File: src/rtl/cp0_irq_timer_pkg.sv
// Shared constants for the CP0 interrupt/timer block: register ids, exception
// codes and the kernel-control encoding driven to the pipeline controller.
package cp0_pkg;

  localparam logic [4:0] CP0_BADVADDR = 5'd8;
  localparam logic [4:0] CP0_COUNT    = 5'd9;
  localparam logic [4:0] CP0_COMPARE  = 5'd11;
  localparam logic [4:0] CP0_SR       = 5'd12;
  localparam logic [4:0] CP0_CAUSE    = 5'd13;
  localparam logic [4:0] CP0_EPC      = 5'd14;
  localparam logic [4:0] CP0_PRID     = 5'd15;

  localparam logic [4:0] EXC_INT  = 5'd0;
  localparam logic [4:0] EXC_ADEL = 5'd4;
  localparam logic [4:0] EXC_ADES = 5'd5;
  localparam logic [4:0] EXC_RI   = 5'd10;
  localparam logic [4:0] EXC_OV   = 5'd12;

  typedef enum logic [1:0] {
    KCTRL_NONE  = 2'b00,
    KCTRL_KTEXT = 2'b01,
    KCTRL_ERET  = 2'b10
  } kctrl_e;

endpackage

File: src/rtl/cp0_irq_timer_if.sv
// Pipeline <-> CP0 bundle: decoded strobes and trap context in, read data and
// kernel control out. The pipeline side uses master, the CP0 uses slave.
interface cp0_irq_timer_if
  import cp0_pkg::*;
#(
  parameter int N_HWINT = 6
) ();

  logic [31:0]        pc;
  logic               bd;
  logic [4:0]         exc_code;
  logic [31:0]        badvaddr;
  logic [N_HWINT-1:0] hwint;
  logic               mtc0_en;
  logic               mfc0_en;
  logic               eret;
  logic [4:0]         cp0_id;
  logic [31:0]        wdata;
  logic [31:0]        rdata;
  kctrl_e             kctrl;
  logic [29:0]        epc;
  logic               is_bd;
  logic               timer_irq;

  modport master (
    output pc, bd, exc_code, badvaddr, hwint, mtc0_en, mfc0_en, eret, cp0_id, wdata,
    input  rdata, kctrl, epc, is_bd, timer_irq
  );

  modport slave (
    input  pc, bd, exc_code, badvaddr, hwint, mtc0_en, mfc0_en, eret, cp0_id, wdata,
    output rdata, kctrl, epc, is_bd, timer_irq
  );

endinterface

File: src/rtl/cp0_irq_sync.sv
// One hardware interrupt line: optional synchronizer chain, then either a
// registered level or a rising-edge latch cleared by software.
module cp0_irq_sync #(
  parameter int SYNC_STAGES = 2,
  parameter bit EDGE        = 1'b0
) (
  input  logic clk_i,
  input  logic rst_i,
  input  logic irq_i,
  input  logic clr_i,
  output logic pend_o
);

  logic sync;
  logic prev_q;
  logic pend_q, pend_d;

  if (SYNC_STAGES == 0) begin : g_raw
    assign sync = irq_i;
  end else begin : g_sync
    logic [SYNC_STAGES-1:0] sync_q;

    // NOTE: sequential state uses non-blocking assignments so every flop
    // samples the pre-edge value of its neighbour and the chain shifts by one.
    always_ff @(posedge clk_i or posedge rst_i) begin
      if (rst_i) begin
        sync_q <= '0;
      end else begin
        sync_q[0] <= irq_i;
        for (int s = 1; s < SYNC_STAGES; s++) begin
          sync_q[s] <= sync_q[s-1];
        end
      end
    end

    assign sync = sync_q[SYNC_STAGES-1];
  end

  // Edge mode: a new rising edge beats a same-cycle software clear.
  always_comb begin
    pend_d = sync;
    if (EDGE) begin
      pend_d = (sync & ~prev_q) | (pend_q & ~clr_i);
    end
  end

  always_ff @(posedge clk_i or posedge rst_i) begin
    if (rst_i) begin
      prev_q <= 1'b0;
      pend_q <= 1'b0;
    end else begin
      prev_q <= sync;
      pend_q <= pend_d;
    end
  end

  assign pend_o = pend_q;

endmodule

File: src/rtl/cp0_irq_timer.sv
// Coprocessor-0 with synchronized hardware interrupts, Count/Compare timer,
// BadVAddr capture and EPC protection against nested exceptions.
module cp0_irq_timer
  import cp0_pkg::*;
#(
  parameter int          N_HWINT     = 6,
  parameter int          SYNC_STAGES = 2,
  parameter logic [5:0]  EDGE_MASK   = 6'b000000,
  parameter int          TIMER_EN    = 1,
  parameter int          TIMER_LINE  = 5,
  parameter logic [31:0] PRID        = 32'hbaad_face,
  parameter logic [31:0] EPC_RESET   = 32'h0000_3000
) (
  input logic             clk,
  input logic             reset,
  cp0_irq_timer_if.slave  bus
);

  localparam int TI_BIT = (TIMER_LINE >= 10) ? TIMER_LINE - 10 : TIMER_LINE;

  logic [5:0]  im_q, im_d;
  logic        ie_q, ie_d;
  logic        exl_q, exl_d;
  logic        bd_q, bd_d;
  logic [4:0]  exccode_q, exccode_d;
  logic [31:0] epc_q, epc_d;
  logic [31:0] badvaddr_q, badvaddr_d;
  logic [31:0] count_q, compare_q;
  logic        ti_q;
  logic [5:0]  ip_hw, ip;

  logic sr_wr, cause_wr, epc_wr, count_wr, compare_wr;
  logic int_take, exc_take, take;

  assign sr_wr      = bus.mtc0_en && (bus.cp0_id == CP0_SR);
  assign cause_wr   = bus.mtc0_en && (bus.cp0_id == CP0_CAUSE);
  assign epc_wr     = bus.mtc0_en && (bus.cp0_id == CP0_EPC);
  assign count_wr   = bus.mtc0_en && (bus.cp0_id == CP0_COUNT);
  assign compare_wr = bus.mtc0_en && (bus.cp0_id == CP0_COMPARE);

  for (genvar i = 0; i < 6; i++) begin : g_line
    if (i < N_HWINT) begin : g_on
      cp0_irq_sync #(
        .SYNC_STAGES (SYNC_STAGES),
        .EDGE        (EDGE_MASK[i])
      ) u_sync (
        .clk_i  (clk),
        .rst_i  (reset),
        .irq_i  (bus.hwint[i]),
        .clr_i  (cause_wr && !bus.wdata[10+i]),
        .pend_o (ip_hw[i])
      );
    end else begin : g_off
      assign ip_hw[i] = 1'b0;
    end
  end

  if (TIMER_EN != 0) begin : g_timer
    logic [31:0] count_d, compare_d;
    logic        ti_d;

    // A Compare write always clears TI, even against a same-edge match.
    always_comb begin
      count_d   = count_wr ? bus.wdata : count_q + 32'd1;
      compare_d = compare_wr ? bus.wdata : compare_q;
      ti_d      = compare_wr ? 1'b0 : (ti_q | (count_d == compare_q));
    end

    always_ff @(posedge clk or posedge reset) begin
      if (reset) begin
        count_q   <= '0;
        compare_q <= '0;
        ti_q      <= 1'b0;
      end else begin
        count_q   <= count_d;
        compare_q <= compare_d;
        ti_q      <= ti_d;
      end
    end
  end else begin : g_no_timer
    assign count_q   = '0;
    assign compare_q = '0;
    assign ti_q      = 1'b0;
  end

  always_comb begin
    ip         = ip_hw;
    ip[TI_BIT] = ip_hw[TI_BIT] | ti_q;
  end

  assign int_take = (|(ip & im_q)) & ie_q & ~exl_q;
  assign exc_take = (bus.exc_code != EXC_INT);
  assign take     = int_take | exc_take;

  // NOTE: every variable written here gets a default first, so no path can
  // leave one unassigned and infer a latch.
  always_comb begin
    im_d       = im_q;
    ie_d       = ie_q;
    exl_d      = exl_q;
    bd_d       = bd_q;
    exccode_d  = exccode_q;
    epc_d      = epc_q;
    badvaddr_d = badvaddr_q;
    if (take) begin
      exccode_d = int_take ? EXC_INT : bus.exc_code;
      if (!exl_q) begin
        epc_d = bus.bd ? bus.pc - 32'd4 : bus.pc;
        bd_d  = bus.bd;
      end
      exl_d = 1'b1;
      if (!int_take && (bus.exc_code == EXC_ADEL || bus.exc_code == EXC_ADES)) begin
        badvaddr_d = bus.badvaddr;
      end
    end else begin
      if (bus.eret) begin
        exl_d     = 1'b0;
        exccode_d = EXC_INT;
        bd_d      = 1'b0;
      end
      if (sr_wr) begin
        im_d  = bus.wdata[15:10];
        exl_d = bus.wdata[1];
        ie_d  = bus.wdata[0];
      end
      if (epc_wr) begin
        epc_d = bus.wdata;
      end
    end
  end

  always_ff @(posedge clk or posedge reset) begin
    if (reset) begin
      im_q       <= '1;
      ie_q       <= 1'b1;
      exl_q      <= 1'b0;
      bd_q       <= 1'b0;
      exccode_q  <= EXC_INT;
      epc_q      <= EPC_RESET;
      badvaddr_q <= '0;
    end else begin
      im_q       <= im_d;
      ie_q       <= ie_d;
      exl_q      <= exl_d;
      bd_q       <= bd_d;
      exccode_q  <= exccode_d;
      epc_q      <= epc_d;
      badvaddr_q <= badvaddr_d;
    end
  end

  always_comb begin
    bus.kctrl = KCTRL_NONE;
    if (!reset) begin
      if (take) begin
        bus.kctrl = KCTRL_KTEXT;
      end else if (bus.eret) begin
        bus.kctrl = KCTRL_ERET;
      end
    end
  end

  always_comb begin
    bus.rdata = '0;
    if (!reset && bus.mfc0_en) begin
      case (bus.cp0_id)
        CP0_BADVADDR: bus.rdata = badvaddr_q;
        CP0_COUNT:    bus.rdata = count_q;
        CP0_COMPARE:  bus.rdata = compare_q;
        CP0_SR:       bus.rdata = {16'b0, im_q, 8'b0, exl_q, ie_q};
        CP0_CAUSE:    bus.rdata = {bd_q, ti_q, 14'b0, ip, 3'b0, exccode_q, 2'b0};
        CP0_EPC:      bus.rdata = epc_q;
        CP0_PRID:     bus.rdata = PRID;
        default:      bus.rdata = '0;
      endcase
    end
  end

  assign bus.is_bd     = bus.bd & take & ~reset;
  assign bus.epc       = epc_q[31:2];
  assign bus.timer_irq = ti_q;

endmodule

File: src/flat_wrapper.sv
// flat-port wrapper written by rule: the top's interface ports become plain ports
module cp0_irq_timer_flat import cp0_pkg::*;
#(
  parameter int          N_HWINT     = 6,
  parameter int          SYNC_STAGES = 2,
  parameter logic [5:0]  EDGE_MASK   = 6'b000000,
  parameter int          TIMER_EN    = 1,
  parameter int          TIMER_LINE  = 5,
  parameter logic [31:0] PRID        = 32'hbaad_face,
  parameter logic [31:0] EPC_RESET   = 32'h0000_3000
)
  (clk, reset, bus_pc, bus_bd, bus_exc_code, bus_badvaddr, bus_hwint, bus_mtc0_en, bus_mfc0_en, bus_eret, bus_cp0_id, bus_wdata, bus_rdata, bus_kctrl, bus_epc, bus_is_bd, bus_timer_irq);
  cp0_irq_timer_if #(.N_HWINT(N_HWINT)) bus_i ();
  input logic clk;
  input logic reset;
  input wire logic [$bits(bus_i.pc)-1:0] bus_pc;
  input wire logic [$bits(bus_i.bd)-1:0] bus_bd;
  input wire logic [$bits(bus_i.exc_code)-1:0] bus_exc_code;
  input wire logic [$bits(bus_i.badvaddr)-1:0] bus_badvaddr;
  input wire logic [$bits(bus_i.hwint)-1:0] bus_hwint;
  input wire logic [$bits(bus_i.mtc0_en)-1:0] bus_mtc0_en;
  input wire logic [$bits(bus_i.mfc0_en)-1:0] bus_mfc0_en;
  input wire logic [$bits(bus_i.eret)-1:0] bus_eret;
  input wire logic [$bits(bus_i.cp0_id)-1:0] bus_cp0_id;
  input wire logic [$bits(bus_i.wdata)-1:0] bus_wdata;
  output wire logic [$bits(bus_i.rdata)-1:0] bus_rdata;
  output wire logic [$bits(bus_i.kctrl)-1:0] bus_kctrl;
  output wire logic [$bits(bus_i.epc)-1:0] bus_epc;
  output wire logic [$bits(bus_i.is_bd)-1:0] bus_is_bd;
  output wire logic [$bits(bus_i.timer_irq)-1:0] bus_timer_irq;
  assign bus_i.pc = bus_pc;
  assign bus_i.bd = bus_bd;
  assign bus_i.exc_code = bus_exc_code;
  assign bus_i.badvaddr = bus_badvaddr;
  assign bus_i.hwint = bus_hwint;
  assign bus_i.mtc0_en = bus_mtc0_en;
  assign bus_i.mfc0_en = bus_mfc0_en;
  assign bus_i.eret = bus_eret;
  assign bus_i.cp0_id = bus_cp0_id;
  assign bus_i.wdata = bus_wdata;
  assign bus_rdata = bus_i.rdata;
  assign bus_kctrl = bus_i.kctrl;
  assign bus_epc = bus_i.epc;
  assign bus_is_bd = bus_i.is_bd;
  assign bus_timer_irq = bus_i.timer_irq;
  cp0_irq_timer #(.N_HWINT(N_HWINT), .SYNC_STAGES(SYNC_STAGES), .EDGE_MASK(EDGE_MASK), .TIMER_EN(TIMER_EN), .TIMER_LINE(TIMER_LINE), .PRID(PRID), .EPC_RESET(EPC_RESET)) u_core (.clk(clk), .reset(reset), .bus(bus_i));
endmodule
File: config.mk
export PLATFORM = asap7
export DESIGN_NAME = cp0_irq_timer_flat
export DESIGN_NICKNAME = d
export VERILOG_FILES = /design/src/rtl/cp0_irq_timer_pkg.sv /design/src/rtl/cp0_irq_timer_if.sv /design/src/rtl/cp0_irq_sync.sv /design/src/rtl/cp0_irq_timer.sv /design/src/flat_wrapper.sv
export SDC_FILE = /design/constraint.sdc
export NUM_CORES = 1
export LEC_CHECK = 0
export ABC_AREA = 1
export ABC_CLOCK_PERIOD_IN_PS = 740
export BUFFER_PORTS_ARGS = -buffer_cell BUFx2_ASAP7_75t_R
export CAP_MARGIN = 20
export CORE_UTILIZATION = 45
export CORNER = BC
export DETAILED_ROUTE_END_ITERATION = 8
export PLACE_DENSITY = 0.72
export RECOVER_POWER = 50
export SLEW_MARGIN = 5
export SYNTH_ARGS = -nofsm -noshare
export SYNTH_HDL_FRONTEND = slang
export SYNTH_SLANG_ARGS = --single-unit
File: constraint.sdc
# times in ps, capacitances in fF
create_clock -name clk -period 740 [get_ports clk]
set_clock_uncertainty 5 [all_clocks]
set_input_delay 74 -clock clk [delete_from_list [all_inputs] [get_ports clk]]
set_output_delay 74 -clock clk [all_outputs]
set_load 5 [all_outputs]
==> results of run 1 <==
-- worst reg2reg max path: stages, from the launching register on --
cell,delay (ps)
DFFASRHQNx1,55
AOI21x1,14
OR4x1,31
NAND3x1,27
NAND2x1,10
BUFx3,30
INVx1,139
NAND2x1,82
NOR2x1,22
AO21x1,15
-- through the flow --
stage / total power, mW / util / hold WS, ps / std cells / setup WS (ps)
after floorplan: 0.815 / - / 25.8 / 1570 / 116
after global placement: 0.877 / 0.504 / 26.7 / 1815 / 303
after detailed placement: 0.882 / 0.504 / 26.8 / 1815 / 297
after CTS: 1.18 / 0.521 / 10.9 / 1853 / 232
after global routing: 1.21 / 0.520 / 8.87 / 1853 / 209
final: 1.18 / 0.520 / 14.1 / 1853 / 215
-- cell usage after synthesis (all sizes together), types with 2 or more instances --
| cell | instances | area share |
|---|---|---|
| INV | 233 | 0.059 |
| NAND2 | 193 | 0.10 |
| NOR2 | 164 | 0.085 |
| DFFASRHQN | 161 | 0.35 |
| AO21 | 100 | 0.051 |
| BUF | 88 | 0.039 |
| OA21 | 80 | 0.047 |
| AND3 | 70 | 0.035 |
| AOI21 | 65 | 0.044 |
| OAI21 | 63 | 0.042 |
| AND2 | 41 | 0.021 |
| NAND3 | 29 | 0.028 |
| AO221 | 26 | 0.022 |
| OAI22 | 22 | 0.019 |
| XOR2 | 17 | 0.016 |
| AO32 | 16 | 0.011 |
| OR2 | 10 | 0.0051 |
| AND4 | 8 | 0.0047 |
| NOR3 | 5 | 0.0046 |
| OA22 | 5 | 0.0042 |
| AO22 | 3 | 0.0023 |
| AOI22 | 2 | 0.0017 |
| OA211 | 2 | 0.0013 |
| OR5 | 2 | 0.0013 |
-- flip-flops by register name, indices dropped and copies added, names as in the netlist --
signal,count
u_core.bd_q,1
u_core.ie_q,1
u_core.epc_q,32
u_core.compare_q,32
u_core.exccode_q,5
u_core.g_line.g_on.u_sync.pend_o,6
u_core.count_q,32
u_core.badvaddr_q,32
u_core.g_line.g_on.u_sync.g_sync.sync_q,12
u_core.bus.timer_irq,1
u_core.im_q,6
u_core.exl_q,1
-- cells in the final DEF, fill, tap and decap left out, types with 22 or more instances in the layout --
master       synthesis  layout
NAND2x1            186     186
NAND3x1             28      28
DFFASRHQNx1        161     161
OA21x2              80      80
AND3x1              69      70
BUFx2               81     193
AO21x1             100     100
NOR2x1             157     157
AND2x2              40      40
TIEHIx1              1     161
INVx1              229     229
OAI22x1             22      22
AOI21x1             65      65
OAI21x1             63      63
AO221x1             26      26
-- power by group through the flow --
stage / Clock [mW] / Sequential (mW) / Combinational [mW]
after floorplan: 0 / 0.430 / 0.385
after global placement: 0 / 0.442 / 0.436
after detailed placement: 0 / 0.442 / 0.440
after CTS: 0.301 / 0.436 / 0.442
after global routing: 0.312 / 0.441 / 0.461
final: 0.301 / 0.438 / 0.443
-- layout make-up --
cell class	count	area, sq um
Clock inverter	13	2.45
Sequential cell	161	61.0
Clock buffer	19	3.62
Fill cell	2000	182
Tie cell	161	7.04
Inverter	233	10.3
Timing Repair Buffer	195	14.3
Multi-Input combinational cell	927	94.9
Tap cell	144	4.20
-- logic make-up after synthesis --
kind of cell | Yosys count | share of synthesized area
AOI/OAI and AO/OA | 385 | 0.246
xor gates and xnor gates | 17 | 0.0159
DFF | 161 | 0.353
buffers and inverters | 321 | 0.0979
and+or+nand+nor | 525 | 0.287
other | 1 | 0.000253
-- what timing repair did --
item                                   CTS  global route
hold buffers                             6             0
endpoints found under the hold margin    6             0
setup endpoints to repair                0             0
-- worst min-delay path by stage --
stage | endpoint | slack (ps) | cells after the start
6_report | u_core.g_line[1].g_on.u_sync.g_sync.sync_q[0] | 14 | 2
4_1_cts | u_core.g_line[1].g_on.u_sync.g_sync.sync_q[0] | 11 | 2
2_1_floorplan | u_core.g_line[0].g_on.u_sync.g_sync.sync_q[1] | 26 | 1
3_3_place_gp | u_core.g_line[0].g_on.u_sync.g_sync.sync_q[1] | 27 | 1
5_1_grt | u_core.g_line[0].g_on.u_sync.g_sync.sync_q[0] | 9 | 2
3_5_place_dp | u_core.g_line[1].g_on.u_sync.g_sync.sync_q[1] | 27 | 1
-- routing by layer --
metal	up-vias	global-route usage	share of wire
M7	-	0	0
M6	0	0	0
M4	181	0.0293	0.14
M3	1113	0.243	0.49
M5	2	0.0331	0.038
M1	4963	-	-
M2	7456	0.287	0.33
==> summary.txt, run 1 <==
Outcome
  • Status: finished, violations left
  • Failing checks: max-capacitance violations

Critical path
  • WP buf/inv: 3
  • Reg2Reg Depth: 9
  • Arr. time, crit path: 446 ps
  • Top Family by Delay on Critical Path: buffers and inverters
  • Origin of the critical flop-to-flop path: u_core.bus.timer_irq
  • Internal reg-to-reg setup slack: 293 ps
  • Crit-path max FO: 39
  • Critical-path top delay cell: INVx1
  • Startpoint Class: flip-flop
  • CP peak stage delay: 117 ps
  • WS Path Type: flip-flop to primary output
  • Setup crit start: u_core.bus.timer_irq
  • Critical Path Sink: bus_kctrl[1]
  • FF-to-FF End: u_core.im_q[0]
  • Worst path cell trace: AOI21x1 -> OR4x1 -> NAND3x1 -> NAND2x1 -> BUFx3 -> INVx1 -> AND3x1 -> BUFx2
  • CP required: 661 ps
  • Worst path depth: 8
  • CP Capture Type: primary output

Floorplanning
  • Row cnt: 72
  • Die H: 21.6 um
  • Die Area: 467 sq um
  • Initial Util: 0.455
  • Core area: between 300 and 400 sq um
  • # IOs: ~180
  • Die Width: roughly 22 um

Power and ir drop
  • Part of the power in combinational logic: 0.375
  • P_int: 693 uW
  • Sw Ratio: 0.413
  • Switch Pwr: 489 uW
  • Seq pwr share: 0.370
  • Peak supply drop: about 1.9 mV
  • Leak Pwr: 101 nW
  • Clock power share: 0.255
  • Power Density: 5980 mW/mm^2

Synthesis
  • Sequential-to-total area share from yosys stat: 0.353
  • Yosys warnings: 1
  • Fraction of registers with async set/reset: 1.00
  • FF+latch count, synth: 161
  • Post-synthesis cell type count: 40
  • Post-Syn Area: about 170 sq um
  • Syn Inst Count: ~1.4k
  • Syn Area/Cell: 0.123 sq um
  • Synth Flop Type: DFFASRHQNx1

CTS
  • Post-CTS sizing: 0
  • CTS Sinks: approximately 160
  • Postcts setup bufs: 0
  • Worst-Skew Late Latency: 66 ps
  • CTS buffer count: 17
  • CTS tree: built
  • Htree depth: 4
  • Clk pin slew, worst setup/hold paths: 16 ps
  • Clk root buf: BUFx4
  • Clock Path Buffers: 2

Cells and area
  • Post-layout instance area: 198 sq um
  • Nets@finish: around 1.8k
  • Area Growth Syn to Fin: 14.4%
  • ANT cells: 0
  • Share of cells above drive strength 1: 0.235

Timing
  • Relative slew slack: 0.0243
  • Slew Limit Fails: 0
  • Worst-Margin Slew: 312 ps
  • Final worst path period share: 0.709
  • Min Clock Period, post-route: 525 ps
  • RSZ-0062 raised after global routing: no
  • # setup viols final: 0
  • Fmax: 1910 MHz
  • Final Hold Fails: 0
  • Total negative slack: 0 ps

Routing
  • M4 wire len: around 650 um
  • DRC: 0
  • DRT Pass-1 Iters: 4
  • DRT iter0 DRCs: 392
  • Routed vias: 13.7k
  • M2 Wirelength: 1.57 mm
  • WL M3: 2.28 mm
  • Wirelength per Cell: 2.53 um
  • Final WL: 4.68 mm
  • ANT nets after route: 0
  • Drt via density: 7.40

Global routing
  • First-pass GRT wire length: around 6.9 mm
  • GRT Total Usage: 0.121
  • Vias in the first global route: approximately 12k
  • Total grt overflow: 0
  • Pin count of the biggest net entering global routing: 65

Flow run
  • Max-Cap Viols: 1

Place
  • Gpl congestion: 0.611
  • # port buffers: 183
  • DP HPWL: approximately 3.7 mm
  • Dpl cell area: about 190 sq um

Worst hold path
  • Worst hold start: bus_hwint[1]
  • Hold Path Class: input port to flip-flop
Power figures use the tool's default switching activity.
==> run 2: changes to the inputs <==
--- a/config.mk
+++ b/config.mk
@@ -6,7 +6,7 @@
 export NUM_CORES = 1
 export LEC_CHECK = 0
 export ABC_AREA = 1
-export ABC_CLOCK_PERIOD_IN_PS = 740
+export ABC_CLOCK_PERIOD_IN_PS = 530
 export BUFFER_PORTS_ARGS = -buffer_cell BUFx2_ASAP7_75t_R
 export CAP_MARGIN = 20
 export CORE_UTILIZATION = 45
==> constraint.sdc (replaced) <==
# times in ps, capacitances in fF
create_clock -name clk -period 530 [get_ports clk]
set_clock_uncertainty 5 [all_clocks]
set_input_delay 53 -clock clk [delete_from_list [all_inputs] [get_ports clk]]
set_output_delay 53 -clock clk [all_outputs]
set_load 5 [all_outputs]
==> summary.txt, run 2 (synthesized netlist as in run 1, its figures left out) <==
Timing
  • Fmax: 2270 MHz
  • Min Clock Period, post-route: between 400 and 500 ps
  • Relative slew slack: 0.222 (+0.198)
  • # setup viols final: 0 (unchanged)
  • Slew Limit Fails: 0 (unchanged)
  • Total negative slack: 0 ps (unchanged)
  • RSZ-0062 raised after global routing: no
  • Worst-Margin Slew: 249 ps (-63.4 ps)
  • Final Hold Fails: 0 (unchanged)
  • Final worst path period share: 0.829

Critical path
  • WS Path Type: flip-flop to primary output
  • Setup crit start: u_core.im_q[4]
  • Startpoint Class: flip-flop
  • Arr. time, crit path: 382 ps (-64 ps)
  • CP Capture Type: primary output
  • Crit-path max FO: 20 (-49%)
  • Origin of the critical flop-to-flop path: u_core.im_q[4]
  • CP required: 472 ps (-189 ps)

Floorplanning
  • Die H: 21.6 um (unchanged)
  • Core area: 380 sq um (unchanged)
  • Row cnt: 72 (unchanged)
  • Initial Util: 0.455 (unchanged)
  • Die Area: 467 sq um (unchanged)
  • # IOs: 184 (unchanged)
  • Die Width: 21.6 um (unchanged)

Routing
  • DRT iter0 DRCs: 280 (-29%)
  • Wirelength per Cell: 2.49 um (-1.6%)
  • ANT nets after route: 0 (unchanged)
  • Final WL: 4.74 mm (+1.1%)
  • DRT Pass-1 Iters: 4 (unchanged)
  • Routed vias: 13.9k (+1.6%)
  • DRC: 0 (unchanged)
  • Drt via density: 7.32 (-1.1%)

Cells and area
  • Most frequent cells in the layout: 239 x BUFx2, 229 x INVx1, 186 x NAND2x1
  • Most common cell after layout, fill and taps aside: BUFx2
  • ANT cells: 0 (unchanged)
  • Area occupied by registers: 61.0 sq um (unchanged)
  • Multi-input gate area in the final layout: 94.9 sq um (unchanged)
  • Nets@finish: 1866 (+2.9%)
  • FILL cells: 2051 (+2.6%)
  • Post-layout instance area: 202 sq um (+2.2%)
  • Fin util: 0.532 (+0.0113)
  • Area Growth Syn to Fin: 16.9%
  • Share of cells above drive strength 1: 0.257 (+0.0226)

Global routing
  • Pin count of the biggest net entering global routing: 73 (+12%)
  • Vias in the first global route: 12.7k (+4.3%)
  • First-pass GRT wire length: 7.05 mm (+2.3%)
  • Total grt overflow: 0 (unchanged)
  • GRT Total Usage: 0.124 (+0.00297)

Power and ir drop
  • Peak supply drop: 3.19 mV (+65%)
  • Power Density: 8240 mW/mm^2 (+38%)
  • Leak Pwr: 104 nW (+2.7%)

Outcome
  • Status: finished clean

CTS
  • Postcts setup bufs: 0 (unchanged)
  • CTS buffer count: 17 (unchanged)
  • CTS tree: built
  • Clk pin slew, worst setup/hold paths: 16 ps (about the same)
  • Htree depth: 4 (unchanged)
  • Clock Path Buffers: 2 (unchanged)
  • CTS Sinks: 161 (unchanged)
  • Clk root buf: BUFx4
  • Worst-Skew Late Latency: 67 ps (about the same)

Place
  • # port buffers: 183 (unchanged)
  • Dpl cell area: 192 sq um (+0.24%)
  • DP HPWL: 3.79 mm (+3.0%)
  • Gpl congestion: 0.621 (+1.6%)

Worst hold path
  • Worst hold start: bus_wdata[24]
  • Hold Path Class: input port to flip-flop

Flow run
  • Max-Cap Viols: 0 (-1)
run 2: repair_timing:
item | 4_1_cts | 5_1_grt
hold buffers | 52 | 2
resized for setup | 0 | 0
endpoints found under the hold margin | 55 | 2
run 2: final timing paths:
| kind | to | slack [ps] | cells past startpoint |
|---|---|---|---|
| max in group asynchronous | u_core.epc_q[13] | 251 | 4 |
| setup / recovery | bus_kctrl[1] | 90 | 8 |
| min in group asynchronous | u_core.badvaddr_q[17] | 53 | 3 |
| setup reg to reg | u_core.ie_q | 156 | 9 |
| hold / removal | u_core.count_q[24] | 2 | 3 |
| hold reg to reg | u_core.g_line[4].g_on.u_sync.g_sync.sync_q[1] | 24 | 1 |
run 2: critical path, cell delays in order, from the launching register on:
cell	delay, ps
DFFASRHQNx1	40
INVx1	12
AO22x1	20
OR4x1	28
NAND3x1	26
NAND2x1	53
INVx1	75
AND3x1	31
BUFx2	20
run 2: through the flow:
step	hold slack [ps]	worst slack, ps	cells	power, mW
CTS	0.687	93.4	1903	1.66
floorplan	25.8	140	1570	1.13
global route	0.119	74.8	1905	1.71
global placement	26.0	152	1819	1.23
finish	2.46	90.4	1905	1.66
detailed placement	26.1	146	1819	1.23
run 2: layout make-up:
class                           instances  share of cell area
Clock buffer                           17              0.0167
Clock inverter                         15              0.0152
Inverter                              233              0.0508
Sequential cell                       161               0.302
Tap cell                              144              0.0208
Multi-Input combinational cell        927               0.470
Timing Repair Buffer                  247              0.0900
Tie cell                              161              0.0348
run 2: routing by layer:
metal	global-route usage	vias to the layer above	wire (um)	part of all wire
M7	0	-	0	0
M6	0	0	0	0
M5	0.0347	0	191	0.040
M4	0.0441	175	689	0.15
M3	0.254	1181	2320	0.49
M2	0.274	7517	1530	0.32
M1	-	5068	-	-
run 2: power by group:
group	switching, mW	total (mW)	internal, mW	leakage, nW
Sequential	0.107	0.614	0.507	18.8
Clock	0.219	0.422	0.203	4.54
Combinational	0.371	0.628	0.257	80.8
